--- config.mk ---
export PLATFORM = asap7
export DESIGN_NAME = if_id_stage
export DESIGN_NICKNAME = d
export VERILOG_FILES = /design/src/rtl/if_id_stage.sv
export SDC_FILE = /design/constraint.sdc
export NUM_CORES = 1
export LEC_CHECK = 0
export ABC_AREA = 1
export ABC_CLOCK_PERIOD_IN_PS = 300
export BUFFER_PORTS_ARGS = -buffer_cell BUFx2_ASAP7_75t_R
export CORE_ASPECT_RATIO = 1.5
export CORE_UTILIZATION = 53
export CORNER = TC
export DETAILED_ROUTE_END_ITERATION = 8
export GPL_ROUTABILITY_DRIVEN = 1
export HOLD_SLACK_MARGIN = 8.0
export PLACE_DENSITY = 0.83
export RECOVER_POWER = 50
export SLEW_MARGIN = 10
export SYNTH_ARGS = -nofsm -noshare
export SYNTH_HDL_FRONTEND = slang
export SYNTH_SLANG_ARGS = --single-unit
--- constraint.sdc ---
# times in ps, capacitances in fF
create_clock -name clk -period 300 [get_ports clk]
set_input_delay 60 -clock clk [delete_from_list [all_inputs] [get_ports clk]]
set_output_delay 60 -clock clk [all_outputs]
set_load 5 [all_outputs]
--- src/rtl/if_id_stage.sv ---
// Fetch stage of the 5-stage MIPS pipeline: PC register, next-PC selection and the
// IF/ID pipeline register, with hazard-unit stall controls and redirect squashing.
module if_id_stage #(
  parameter int unsigned          ADDR_W   = 32,
  parameter int unsigned          INST_W   = 32,
  parameter logic [ADDR_W-1:0]    RESET_PC = '0
) (
  input  logic              clk,
  input  logic              rst_n,
  input  logic              pc_load,
  input  logic              IF_ID_load,
  input  logic [1:0]        pc_src,
  input  logic [ADDR_W-1:0] branch_target,
  input  logic [ADDR_W-1:0] jump_target,
  input  logic [ADDR_W-1:0] jr_target,
  output logic [ADDR_W-1:0] imem_addr,
  input  logic [INST_W-1:0] imem_data,
  output logic [ADDR_W-1:0] pc,
  output logic [INST_W-1:0] if_id_inst,
  output logic [ADDR_W-1:0] if_id_pc4,
  output logic              if_id_valid,
  output logic [15:0]       stall_cnt
);

  logic [ADDR_W-1:0] r_pc;
  logic [INST_W-1:0] r_inst;
  logic [ADDR_W-1:0] r_pc4;
  logic              r_valid;
  logic [15:0]       r_stall_cnt;

  logic [ADDR_W-1:0] w_pc_plus4;
  logic [ADDR_W-1:0] w_next_pc;
  logic              w_redirect;

  assign w_pc_plus4 = r_pc + ADDR_W'(4);
  assign w_redirect = (pc_src != 2'b00);

  always_comb begin
    w_next_pc = w_pc_plus4;
    unique case (pc_src)
      2'b00: w_next_pc = w_pc_plus4;
      2'b01: w_next_pc = branch_target;
      2'b10: w_next_pc = jump_target;
      2'b11: w_next_pc = jr_target;
      default: w_next_pc = w_pc_plus4;
    endcase
  end

  // A stall holds the PC even when a redirect is pending; ID re-presents pc_src later.
  always_ff @(posedge clk or negedge rst_n) begin
    if (!rst_n) begin
      r_pc <= RESET_PC;
    end else if (pc_load) begin
      r_pc <= w_next_pc;
    end
  end

  always_ff @(posedge clk or negedge rst_n) begin
    if (!rst_n) begin
      r_inst  <= '0;
      r_pc4   <= '0;
      r_valid <= 1'b0;
    end else if (IF_ID_load) begin
      if (w_redirect) begin
        r_inst  <= '0;
        r_pc4   <= w_pc_plus4;
        r_valid <= 1'b0;
      end else begin
        r_inst  <= imem_data;
        r_pc4   <= w_pc_plus4;
        r_valid <= 1'b1;
      end
    end
  end

  always_ff @(posedge clk or negedge rst_n) begin
    if (!rst_n) begin
      r_stall_cnt <= '0;
    end else if (!pc_load && (r_stall_cnt != 16'hFFFF)) begin
      r_stall_cnt <= r_stall_cnt + 16'd1;
    end
  end

  assign imem_addr   = r_pc;
  assign pc          = r_pc;
  assign if_id_inst  = r_inst;
  assign if_id_pc4   = r_pc4;
  assign if_id_valid = r_valid;
  assign stall_cnt   = r_stall_cnt;

endmodule

==> metrics.md, run 1 <==
| Metric | Value |
|---|---|
| Status | `finished clean` |
| Crit Path Category | `flop to flop` |
| WL M4 | `331 µm` |
| Area contributors post-synth | `DFFASRHQNx1 41%, NOR2x1 8.5%, NAND2x1 6.2%` |
| Commonest non-fill, non-tap cell in the layout | `BUFx2` |
| Slew headroom | `0.316` |
| Critical Path RT | `between 300 and 400 ps` |
| TNS Setup | `0 ps` |
| CTS tree | `done` |
| Num rows | `63` |
| First-pass GRT wire length | `between 4 and 5 mm` |
| Most frequent cells in the layout | `357 x BUFx2, 126 x INVx1, 113 x DFFASRHQNx1, 113 x TIEHIx1, 102 x NOR2x1` |
| Drt pass-1 iters | `4` |
| M2 WL | `about 800 µm` |
| Startpoint class of the critical path | `flop` |
| Worst-Skew Late Latency | `about 84 ps` |
| H-tree lvl count | `4` |
| Syn avg cell area | `approximately 0.13 µm²` |
| Worst R2R Path Depth | `8` |
| Die Y | `19.3 µm` |
| Synth top area share | `0.407` |
| WHS Path Cells | `3` |
| Ant diodes | `0` |
| WL M3 | `~1.4 mm` |
| Crit Path Max Fanout | `6` |
| Resized Gates After CTS | `0` |
| Worst vdd ir | `roughly 4400 µV` |
| Initial Utilization | `0.541` |
| Clock-pin slew on the worst setup and hold paths | `roughly 15 ps` |
| Post-layout net count | `between 1000 and 1500` |
| # IOs | `around 280` |
| Fill cells | `around 1000` |
| FF/Latch Area | `roughly 43 µm²` |
| ANT nets after route | `0` |
| Synth-to-Final Area Change | `35.3%` |
| Vias in the first global route | `around 8500` |
| Core area | `slightly below 200 µm²` |
| Detailed Place HPWL | `2.11 mm` |
| Yosys top cell by area | `DFFASRHQNx1` |
| Tot GR Track Use | `0.126` |
| Final setup vio count | `0` |
| Critical Path Sink Type | `flop` |
| RSZ-0062 raised after global routing | `false` |
| Sequential share of the synthesized area | `0.407` |
| Total grt overflow | `0` |
| Ys Warns | `1` |
| Tcrit/Tclk final | `0.976` |
| Max-cap violation count | `0` |
| Least-Margin Pin Slew | `~220 ps` |
| WL/cell | `roughly 1.9 µm` |
| Vias per cell | `6.36` |
| Largest net degree at the start of global routing | `50` |
| Drt drc | `0` |
| Arrival @ worst endpoint | `between 300 and 400 ps` |
| Leakage | `around 95 nW` |
| Fin Clk Skew | `about 4.7 ps` |
| Max Used Layer | `M5` |
| Final hold violations | `0` |
| Drt initial violations | `111` |
| Total number of vias | `between 8000 and 9000` |
| Final Slew Violations | `0` |
| Clock tree buffer depth | `2` |
| Multi-input gate area | `a little over 50 µm²` |
| Die area | `between 200 and 300 µm²` |
| Root buf cell | `BUFx4` |
| R2R Setup Slk | `7 ps` |
| IO Port Bufs | `278` |
| Fmax | `roughly 3400 MHz` |
| Post-Place Cells | `about 1300` |
| Min-delay worst type | `input port to flop` |
| Pwr/cell area | `around 11000 nW/µm²` |
| Synthesized area | `~110 µm²` |
| Synth Instances | `slightly below 800` |
| CTS sink count | `around 110` |
| Flops & latches, synth | `113` |
| Netlist cell types | `35` |
| Die X | `roughly 14 µm` |
| Finished Layout Cells | `1371` |
| Share of cells above drive strength 1 | `0.394` |
| Final wirelength | `2.66 mm` |
| Gpl congestion | `roughly 0.60` |
| Num CTS Buffers | `17` |
| Period minus WS final | `around 290 ps` |
==> cell usage after synthesis <==
cell / instances
OA21x2: 10
AOI221x1: 20
OAI21x1: 42
NOR3x1: 3
AO31x2: 1
BUFx3: 3
AND4x1: 1
NAND2x1: 75
INVx3: 2
AO21x1: 62
TIEHIx1: 1
AO22x1: 39
NOR2x2: 7
AOI22x1: 2
AND2x4: 1
DFFASRHQNx1: 113
NAND2x2: 4
XOR2x2: 24
NAND3x1: 8
AND2x2: 11
AOI21x1: 28
OR2x2: 3
NOR3x2: 1
NOR2x1: 102
BUFx2: 64
AND3x1: 4
OA22x2: 2
OAI22x1: 4
AO32x1: 1
AO21x2: 1
INVx1: 126
BUFx6f: 1
XNOR2x2: 1
INVx2: 6
OR3x1: 11
==> worst max-delay path: stages (launching register included) <==
cell,delay (ps)
DFFASRHQNx1,79
NOR2x1,35
NAND2x1,26
NOR2x1,21
NAND2x2,28
INVx3,18
NAND2x1,20
AO21x1,25
AND2x4,19
==> report_power, final <==
group          internal, W  total [W]  switching (W)  leakage, nW
clock             0.000284   0.000501       0.000216         7.18
sequential        0.000434   0.000495      0.0000615         19.1
combinational     0.000239   0.000629       0.000390         69.1
total             0.000957    0.00163       0.000668         95.4
==> worst paths after layout <==
path,start,end
worst max-delay path,imem_addr[10],if_id_pc4[19]
worst min-delay path,branch_target[30],imem_addr[30]
worst max register to register,imem_addr[10],if_id_pc4[19]
worst min register to register,stall_cnt[15],stall_cnt[15]
max in group asynchronous,rst_n,imem_addr[18]
min in group asynchronous,rst_n,imem_addr[30]
==> layout make-up <==
type                    count  area share
flip-flops and latches    113       0.301
multi-input cells         468       0.360
well taps                 126      0.0258
repair buffers            385       0.201
clock inverters            13     0.00880
clock buffers              19      0.0265
tie cells                 113      0.0347
inverters                 134      0.0422
==> flip-flops by register name (all words and copies together) (netlist names) <==
register     cells
if_id_valid      1
imem_addr       32
if_id_pc4       32
stall_cnt       16
if_id_inst      32
==> layer usage <==
metal / vias to the layer above / track usage
M1: 3273 / -
M2: 4617 / 0.250
M3: 677 / 0.270
M4: 158 / 0.0486
M5: 0 / 0.0501
M6: 0 / 0
M7: - / 0
==> repair_timing <==
item,4_1_cts,5_1_grt
endpoints found under the hold margin,84,4
hold buffers,72,2
endpoints found under the setup margin,0,13
setup buffers,0,8
==> stage by stage <==
step	instance area [µm²]	utilization	power (W)	setup WS (ps)	hold WS [ps]
2_1_floorplan	110	-	0.000945	21.7	38.8
3_3_place_gp	132	0.676	0.00110	19.7	56.6
3_5_place_dp	132	0.676	0.00111	15.4	55.9
4_1_cts	142	0.729	0.00162	0.312	8.30
5_1_grt	143	0.732	0.00167	0.424	8.00
6_report	143	0.732	0.00163	7.22	9.05
==> cells by family (layout without fill, tap and decap cells) <==
logic type                count (synthesis)  count (layout)  synth area share
xor gates and xnor gates                 25              25            0.0381
DFF                                     113             113             0.407
buffers and inverters                   202             551             0.105
and+or+nand+nor                         231             231             0.208
AOI/OAI and AO/OA                       212             212             0.241
other                                     1             113          0.000415
Power figures use the tool's default switching activity.
==> inputs of run 2 (changes only) <==
--- a/config.mk
+++ b/config.mk
@@ -16,7 +16,7 @@
 export HOLD_SLACK_MARGIN = 8.0
 export PLACE_DENSITY = 0.83
 export RECOVER_POWER = 50
-export SLEW_MARGIN = 10
+export REMOVE_ABC_BUFFERS = 1
 export SYNTH_ARGS = -nofsm -noshare
 export SYNTH_HDL_FRONTEND = slang
 export SYNTH_SLANG_ARGS = --single-unit
==> run 2 against run 1 <==
Setup slack improved by 1.3 ps. Critical path depth down 5. Sequential power hardly changed. Non-clock buffer count increased by 3. Hold slack improved by 6.1 ps. Total power increased by 3.2%. Sequential share of layout area down 0.16 points. Flip-flop and latch count stayed put. Core utilization grew 0.39 points. Clock power grew 8.8%. Largest cell class unchanged.
==> metrics.md, run 2 (synthesis gave the netlist of run 1 again) <==
| Metric | Value |
|---|---|
| Die X | `13.5 µm (unchanged)` |
| Total grt overflow | `0 (unchanged)` |
| R2R Setup Slk | `13 ps (+6 ps)` |
| Max-cap violation count | `0 (unchanged)` |
| Arrival @ worst endpoint | `231 ps (-126 ps)` |
| Largest net degree at the start of global routing | `35 (-30%)` |
| Drt pass-1 iters | `4 (unchanged)` |
| Worst R2R Path Depth | `7 (-1)` |
| Startpoint class of the critical path | `flop` |
| IO Port Bufs | `278 (unchanged)` |
| Final hold violations | `0 (unchanged)` |
| Drt initial violations | `144 (+30%)` |
| Tot GR Track Use | `0.129 (+0.00320)` |
| Drt drc | `0 (unchanged)` |
| CTS sink count | `113 (unchanged)` |
| Share of cells above drive strength 1 | `0.396 (+0.00129)` |
| Reg2Reg Launch Point | `stall_cnt[8]` |
| Crit Path Max Fanout | `4 (-2)` |
| Core area | `195 µm² (unchanged)` |
| M3 Track Usage GR | `0.284 (+0.0143)` |
| # IOs | `279 (unchanged)` |
| Commonest non-fill, non-tap cell in the layout | `BUFx2` |
| Critical path's slowest cell | `DFFASRHQNx1` |
| Leakage | `96.5 nW (+1.2%)` |
| Final Slew Violations | `0 (unchanged)` |
| Fin Clk Skew | `4.96 ps (+0.207 ps)` |
| M4 Resource Use GR | `0.0545 (+0.00590)` |
| Status | `finished clean` |
| Num CTS Buffers | `17 (unchanged)` |
| CP peak stage delay | `76 ps (-2 ps)` |
| Design Area, Final | `143 µm² (+0.53%)` |
| Gpl congestion | `0.598 (-0.80%)` |
| WHS Path Cells | `3 (unchanged)` |
| Detailed Place HPWL | `2.13 mm (+1.3%)` |
| Synth-to-Final Area Change | `36.0%` |
| Critical Path RT | `240 ps (-125 ps)` |
| Final wirelength | `2.74 mm (+2.9%)` |
| ANT nets after route | `0 (unchanged)` |
| Clock-pin slew on the worst setup and hold paths | `13 ps (-2 ps)` |
| H-tree lvl count | `4 (unchanged)` |
| Core Util, Final | `0.736 (+0.00389)` |
| Vias in the first global route | `8626 (+2.1%)` |
| RSZ-0062 raised after global routing | `false` |
| Ant diodes | `0 (unchanged)` |
| Gr busiest metal | `M3` |
| Crit Path Category | `flop to output port` |
| M2 Use GR | `0.250 (about the same)` |
| Die Y | `19.3 µm (unchanged)` |
| Least-Margin Pin Slew | `152 ps (-67.2 ps)` |
| Hold Path End | `if_id_inst[15]` |
| Critical Path Sink Type | `output port` |
| Most frequent cells in the layout | `358 x BUFx2, 125 x INVx1, 113 x DFFASRHQNx1, 113 x TIEHIx1, 103 x NOR2x1` |
| Tcrit/Tclk final | `0.972 (-0.00433)` |
| TNS Setup | `0 ps (unchanged)` |
| Die area | `260 µm² (unchanged)` |
| WL/cell | `2.00 µm (+2.8%)` |
| Post-layout net count | `1369 (+0.22%)` |
| Hold path start | `imem_data[15]` |
| Num rows | `63 (unchanged)` |
| CTS tree | `done` |
| Clock tree buffer depth | `2 (unchanged)` |
| Worst-Skew Late Latency | `84 ps (about the same)` |
| Root buf cell | `BUFx4` |
| Min-delay worst type | `input port to flop` |
| Placed inst area | `132 µm² (+0.42%)` |
| Final hold slack | `15.1 ps (+6.05 ps)` |
| R2r endpoint | `stall_cnt[0]` |
| Slew headroom | `0.526 (+0.210)` |
| Worst vdd ir | `5510 µV (+27%)` |
| Vias per cell | `6.40 (+0.50%)` |
| Cell Chain, Critical Path | `BUFx3 -> INVx1 -> BUFx2` |
| Fill cells | `1014 (+0.50%)` |
| Period minus WS final | `291 ps (-1.30 ps)` |
| First-pass GRT wire length | `4.25 mm (+2.1%)` |
| Final setup vio count | `0 (unchanged)` |
| Fmax | `3430 MHz (+0.45%)` |
| Pwr/cell area | `11700 nW/µm² (+2.6%)` |
| Total number of vias | `8775 (+0.57%)` |
| Initial Utilization | `0.541 (unchanged)` |
==> run 2: cell count changes in the layout (fill, tap and decap cells not counted), moves of 2 or more <==
| cell | delta |
|---|---|
| BUFx8 | +7 |
| INVx4 | -4 |
| INVx5 | -4 |
| BUFx3 | +3 |
| BUFx10 | +2 |
| INVx6 | -3 |
==> run 2: worst max-delay path by stage <==
stage | from | endpoint
after floorplan | IF_ID_load | if_id_inst[0]
after global placement | stall_cnt[8] | stall_cnt[0]
after detailed placement | stall_cnt[8] | stall_cnt[0]
after CTS | stall_cnt[0] | stall_cnt[0]
after global routing | imem_addr[13] | imem_addr[13]
final | imem_addr[13] | imem_addr[13]
==> run 2: routing by layer <==
layer  vias up  wire, µm  part of all wire
M4         139       365              0.13
M3         708      1410              0.51
M7           -         0                 0
M6           0         0                 0
M1        3277         -                 -
M2        4651       821              0.30
M5           0       141             0.051
==> run 2: metrics by stage <==
step	instances	setup slack [ps]	power (W)
after CTS	1366	0.641	0.00168
after detailed placement	1264	8.86	0.00111
final	1372	8.52	0.00168
after floorplan	828	-12.1	0.000914
after global routing	1372	0.356	0.00172
after global placement	1264	12.2	0.00111
==> run 2: area by class of cell <==
type,instances,area (µm²),share of cell area
clock buffer,29,5.48,0.0383
tie,113,4.94,0.0345
multi-input combinational,468,51.3,0.358
clock inverter,1,0.0729,0.000509
sequential,113,42.8,0.299
tap,126,3.67,0.0256
inverter,134,6.02,0.0420
timing repair buffer,388,28.9,0.202
==> run 2: worst max-delay path: cells and delay by family, from the launching register on <==
kind | cells | cell delay [ps]
buffers and inverters | 3 | 72
DFF | 1 | 76
==> run 2: timing repair <==
item	CTS	global route
setup buffers	0	6
endpoints found under the setup margin	0	12
endpoints found under the hold margin	69	0
gates resized for setup	0	2
hold buffers	72	0
==> run 2: where the power goes <==
group	internal, W	switching (W)
combinational	0.000242	0.000393
clock	0.000369	0.000176
sequential	0.000434	0.0000619
==> inputs of run 3 (changes only) <==
==> constraint.sdc (replaced) <==
# times in ps, capacitances in fF
create_clock -name clk -period 300 [get_ports clk]
set_input_delay 45 -clock clk [delete_from_list [all_inputs] [get_ports clk]]
set_output_delay 45 -clock clk [all_outputs]
set_load 5 [all_outputs]
==> run 3 against run 2 <==
The flow now finishes with violations (max-capacitance violations, max-slew violations). Critical path depth grew 6. Wire length is 6.0% higher. First-iteration DRC count increased by 15%. Die area did not move. Hold slack worse by 1.9 ps.
==> metrics.md, run 3 (synthesis gave the netlist of run 1 again) <==
| Metric | Value |
|---|---|
| Place WS | `6.34 ps (-2.52 ps)` |
| WL/cell | `1.98 µm (-0.57%)` |
| Reg2Reg Launch Point | `imem_addr[8]` |
| Worst R2R Path Depth | `9 (+2)` |
| M2 Use GR | `0.257 (+0.00763)` |
| Largest net degree at the start of global routing | `114 (+230%)` |
| Critical Path RT | `364 ps (+124 ps)` |
| Gr busiest metal | `M3` |
| Detailed Place HPWL | `2.08 mm (-2.5%)` |
| Max-cap violation count | `1 (+1)` |
| Leakage | `102 nW (+5.4%)` |
| Core Util, Final | `0.767 (+0.0310)` |
| Least-Margin Pin Slew | `556 ps (+405 ps)` |
| IO Port Bufs | `278 (unchanged)` |
| Num rows | `63 (unchanged)` |
| Die Y | `19.3 µm (unchanged)` |
| Hold path start | `pc_load` |
| CTS tree | `done` |
| Fmax | `3370 MHz (-1.8%)` |
| Post-route worst setup slack | `3.06 ps (-5.46 ps)` |
| Die area | `260 µm² (unchanged)` |
| CTS sink count | `113 (unchanged)` |
| Min-delay worst type | `input port to flop` |
| Share of cells above drive strength 1 | `0.436 (+0.0407)` |
| Startpoint class of the critical path | `flop` |
| Core area | `195 µm² (unchanged)` |
| Fin Clk Skew | `5.54 ps (+0.580 ps)` |
| Post-Place Cells | `1258 (-0.47%)` |
| Synth-to-Final Area Change | `41.7%` |
| Status | `finished, violations left` |
| ANT nets after route | `0 (unchanged)` |
| Vias in the first global route | `8878 (+2.9%)` |
| Initial Utilization | `0.541 (unchanged)` |
| Failing checks | `max-capacitance violations, max-slew violations` |
| WHS Path Cells | `3 (unchanged)` |
| Gpl congestion | `0.597 (-0.12%)` |
| Critical Path Sink Type | `flop` |
| Crit Path Max Fanout | `5 (+1)` |
| Final setup vio count | `0 (unchanged)` |
| Arrival @ worst endpoint | `361 ps (+129 ps)` |
| M3 Track Usage GR | `0.304 (+0.0200)` |
| Total grt overflow | `0 (unchanged)` |
| First-pass GRT wire length | `4.41 mm (+3.9%)` |
| Final Slew Violations | `114 (+114)` |
| # IOs | `279 (unchanged)` |
| Tcrit/Tclk final | `0.990 (+0.0182)` |
| Clock-pin slew on the worst setup and hold paths | `16 ps (+3 ps)` |
| Final wirelength | `2.90 mm (+6.0%)` |
| Multi-input gate area | `51.4 µm² (+0.23%)` |
| R2r endpoint | `imem_addr[17]` |
| Num CTS Buffers | `17 (unchanged)` |
| Drt pass-1 iters | `4 (unchanged)` |
| Worst-Skew Late Latency | `84 ps (about the same)` |
| H-tree lvl count | `4 (unchanged)` |
| Period minus WS final | `297 ps (+5.46 ps)` |
| R2R Setup Slk | `3 ps (-10 ps)` |
| Commonest non-fill, non-tap cell in the layout | `BUFx2` |
| Die X | `13.5 µm (unchanged)` |
| Vias per cell | `6.36 (-0.49%)` |
| Drt initial violations | `165 (+15%)` |
| Worst vdd ir | `5380 µV (-2.4%)` |
| Finished Layout Cells | `1462 (+6.6%)` |
| Clock tree buffer depth | `2 (unchanged)` |
| Final hold violations | `0 (unchanged)` |
| Total number of vias | `9305 (+6.0%)` |
| Slew headroom | `-0.738 (-1.26)` |
| Post-layout net count | `1457 (+6.4%)` |
| Drt drc | `0 (unchanged)` |
| Pwr/cell area | `11200 nW/µm² (-4.1%)` |
| Most frequent cells in the layout | `448 x BUFx2, 127 x INVx1, 113 x DFFASRHQNx1, 113 x TIEHIx1, 102 x NOR2x1` |
| Tot GR Track Use | `0.135 (+0.00572)` |
| Root buf cell | `BUFx4` |
| Final hold slack | `13.2 ps (-1.87 ps)` |
| Crit Path Category | `flop to flop` |
| M4 Resource Use GR | `0.0562 (+0.00171)` |
| FF/Latch Area | `42.8 µm² (unchanged)` |
| Fill cells | `928 (-8.5%)` |
| Ant diodes | `0 (unchanged)` |
| Hold Path End | `stall_cnt[15]` |
run 3: changes by cell type in the layout (fill, tap and decap cells not counted), moves of 2 or more:
cell,change
BUFx8,-6
INVx5,+2
INVx6,+2
INVx1,+2
INVx2,-2
INVx4,+4
BUFx2,+90
run 3: how the worst max path moves through the flow:
stage	start	endpoint	cells past startpoint
floorplan	IF_ID_load	if_id_inst[0]	2
global placement	stall_cnt[8]	stall_cnt[0]	7
detailed placement	stall_cnt[8]	stall_cnt[0]	7
CTS	stall_cnt[8]	stall_cnt[0]	7
global route	imem_addr[7]	imem_addr[25]	9
finish	imem_addr[8]	imem_addr[17]	9
run 3: power breakdown:
part           leakage, nW  internal (W)  total [W]  switching, W
clock network         7.38      0.000308   0.000514      0.000207
logic                 75.2      0.000262   0.000663      0.000401
registers             19.1      0.000435   0.000499     0.0000640
total                  102       0.00100    0.00168      0.000672
run 3: worst max-delay path, cell delays in order (launching register included):
cell and delay [ps]:
DFFASRHQNx1 74, BUFx3 28, NOR2x1 18, NAND2x1 18
NOR2x2 24, NAND2x1 24, XOR2x2 41, NAND2x1 11
AOI21x1 14, BUFx2 20
run 3: metal layers:
layer  up-vias  wire [µm]  share of wire
M7           -          0              0
M6           0          0              0
M5           0        129          0.044
M4         147        398           0.14
M3         786       1510           0.52
M2        4917        859           0.30
M1        3455          -              -
run 3: final cells by class:
cell class | count | area share
Clock buffer | 23 | 0.0288
Inverter | 134 | 0.0401
Tie cell | 113 | 0.0331
Timing Repair Buffer | 476 | 0.236
Sequential cell | 113 | 0.287
Clock inverter | 9 | 0.00576
Tap cell | 126 | 0.0246
Multi-Input combinational cell | 468 | 0.345
run 3: through the flow:
stage / total power [W] / area, µm² / setup TNS [ps]
after floorplan: 0.000914 / 105 / 0
after global placement: 0.00111 / 132 / 0
after detailed placement: 0.00111 / 132 / 0
after CTS: 0.00167 / 148 / 0
after global routing: 0.00172 / 149 / -2.33
final: 0.00168 / 149 / 0
run 3: repair_timing:
| action | CTS | global route |
|---|---|---|
| resized for setup | 0 | 2 |
| setup endpoints to repair | 0 | 4 |
| setup buffers | 0 | 9 |
| hold buffers | 158 | 5 |
| endpoints found under the hold margin | 175 | 4 |
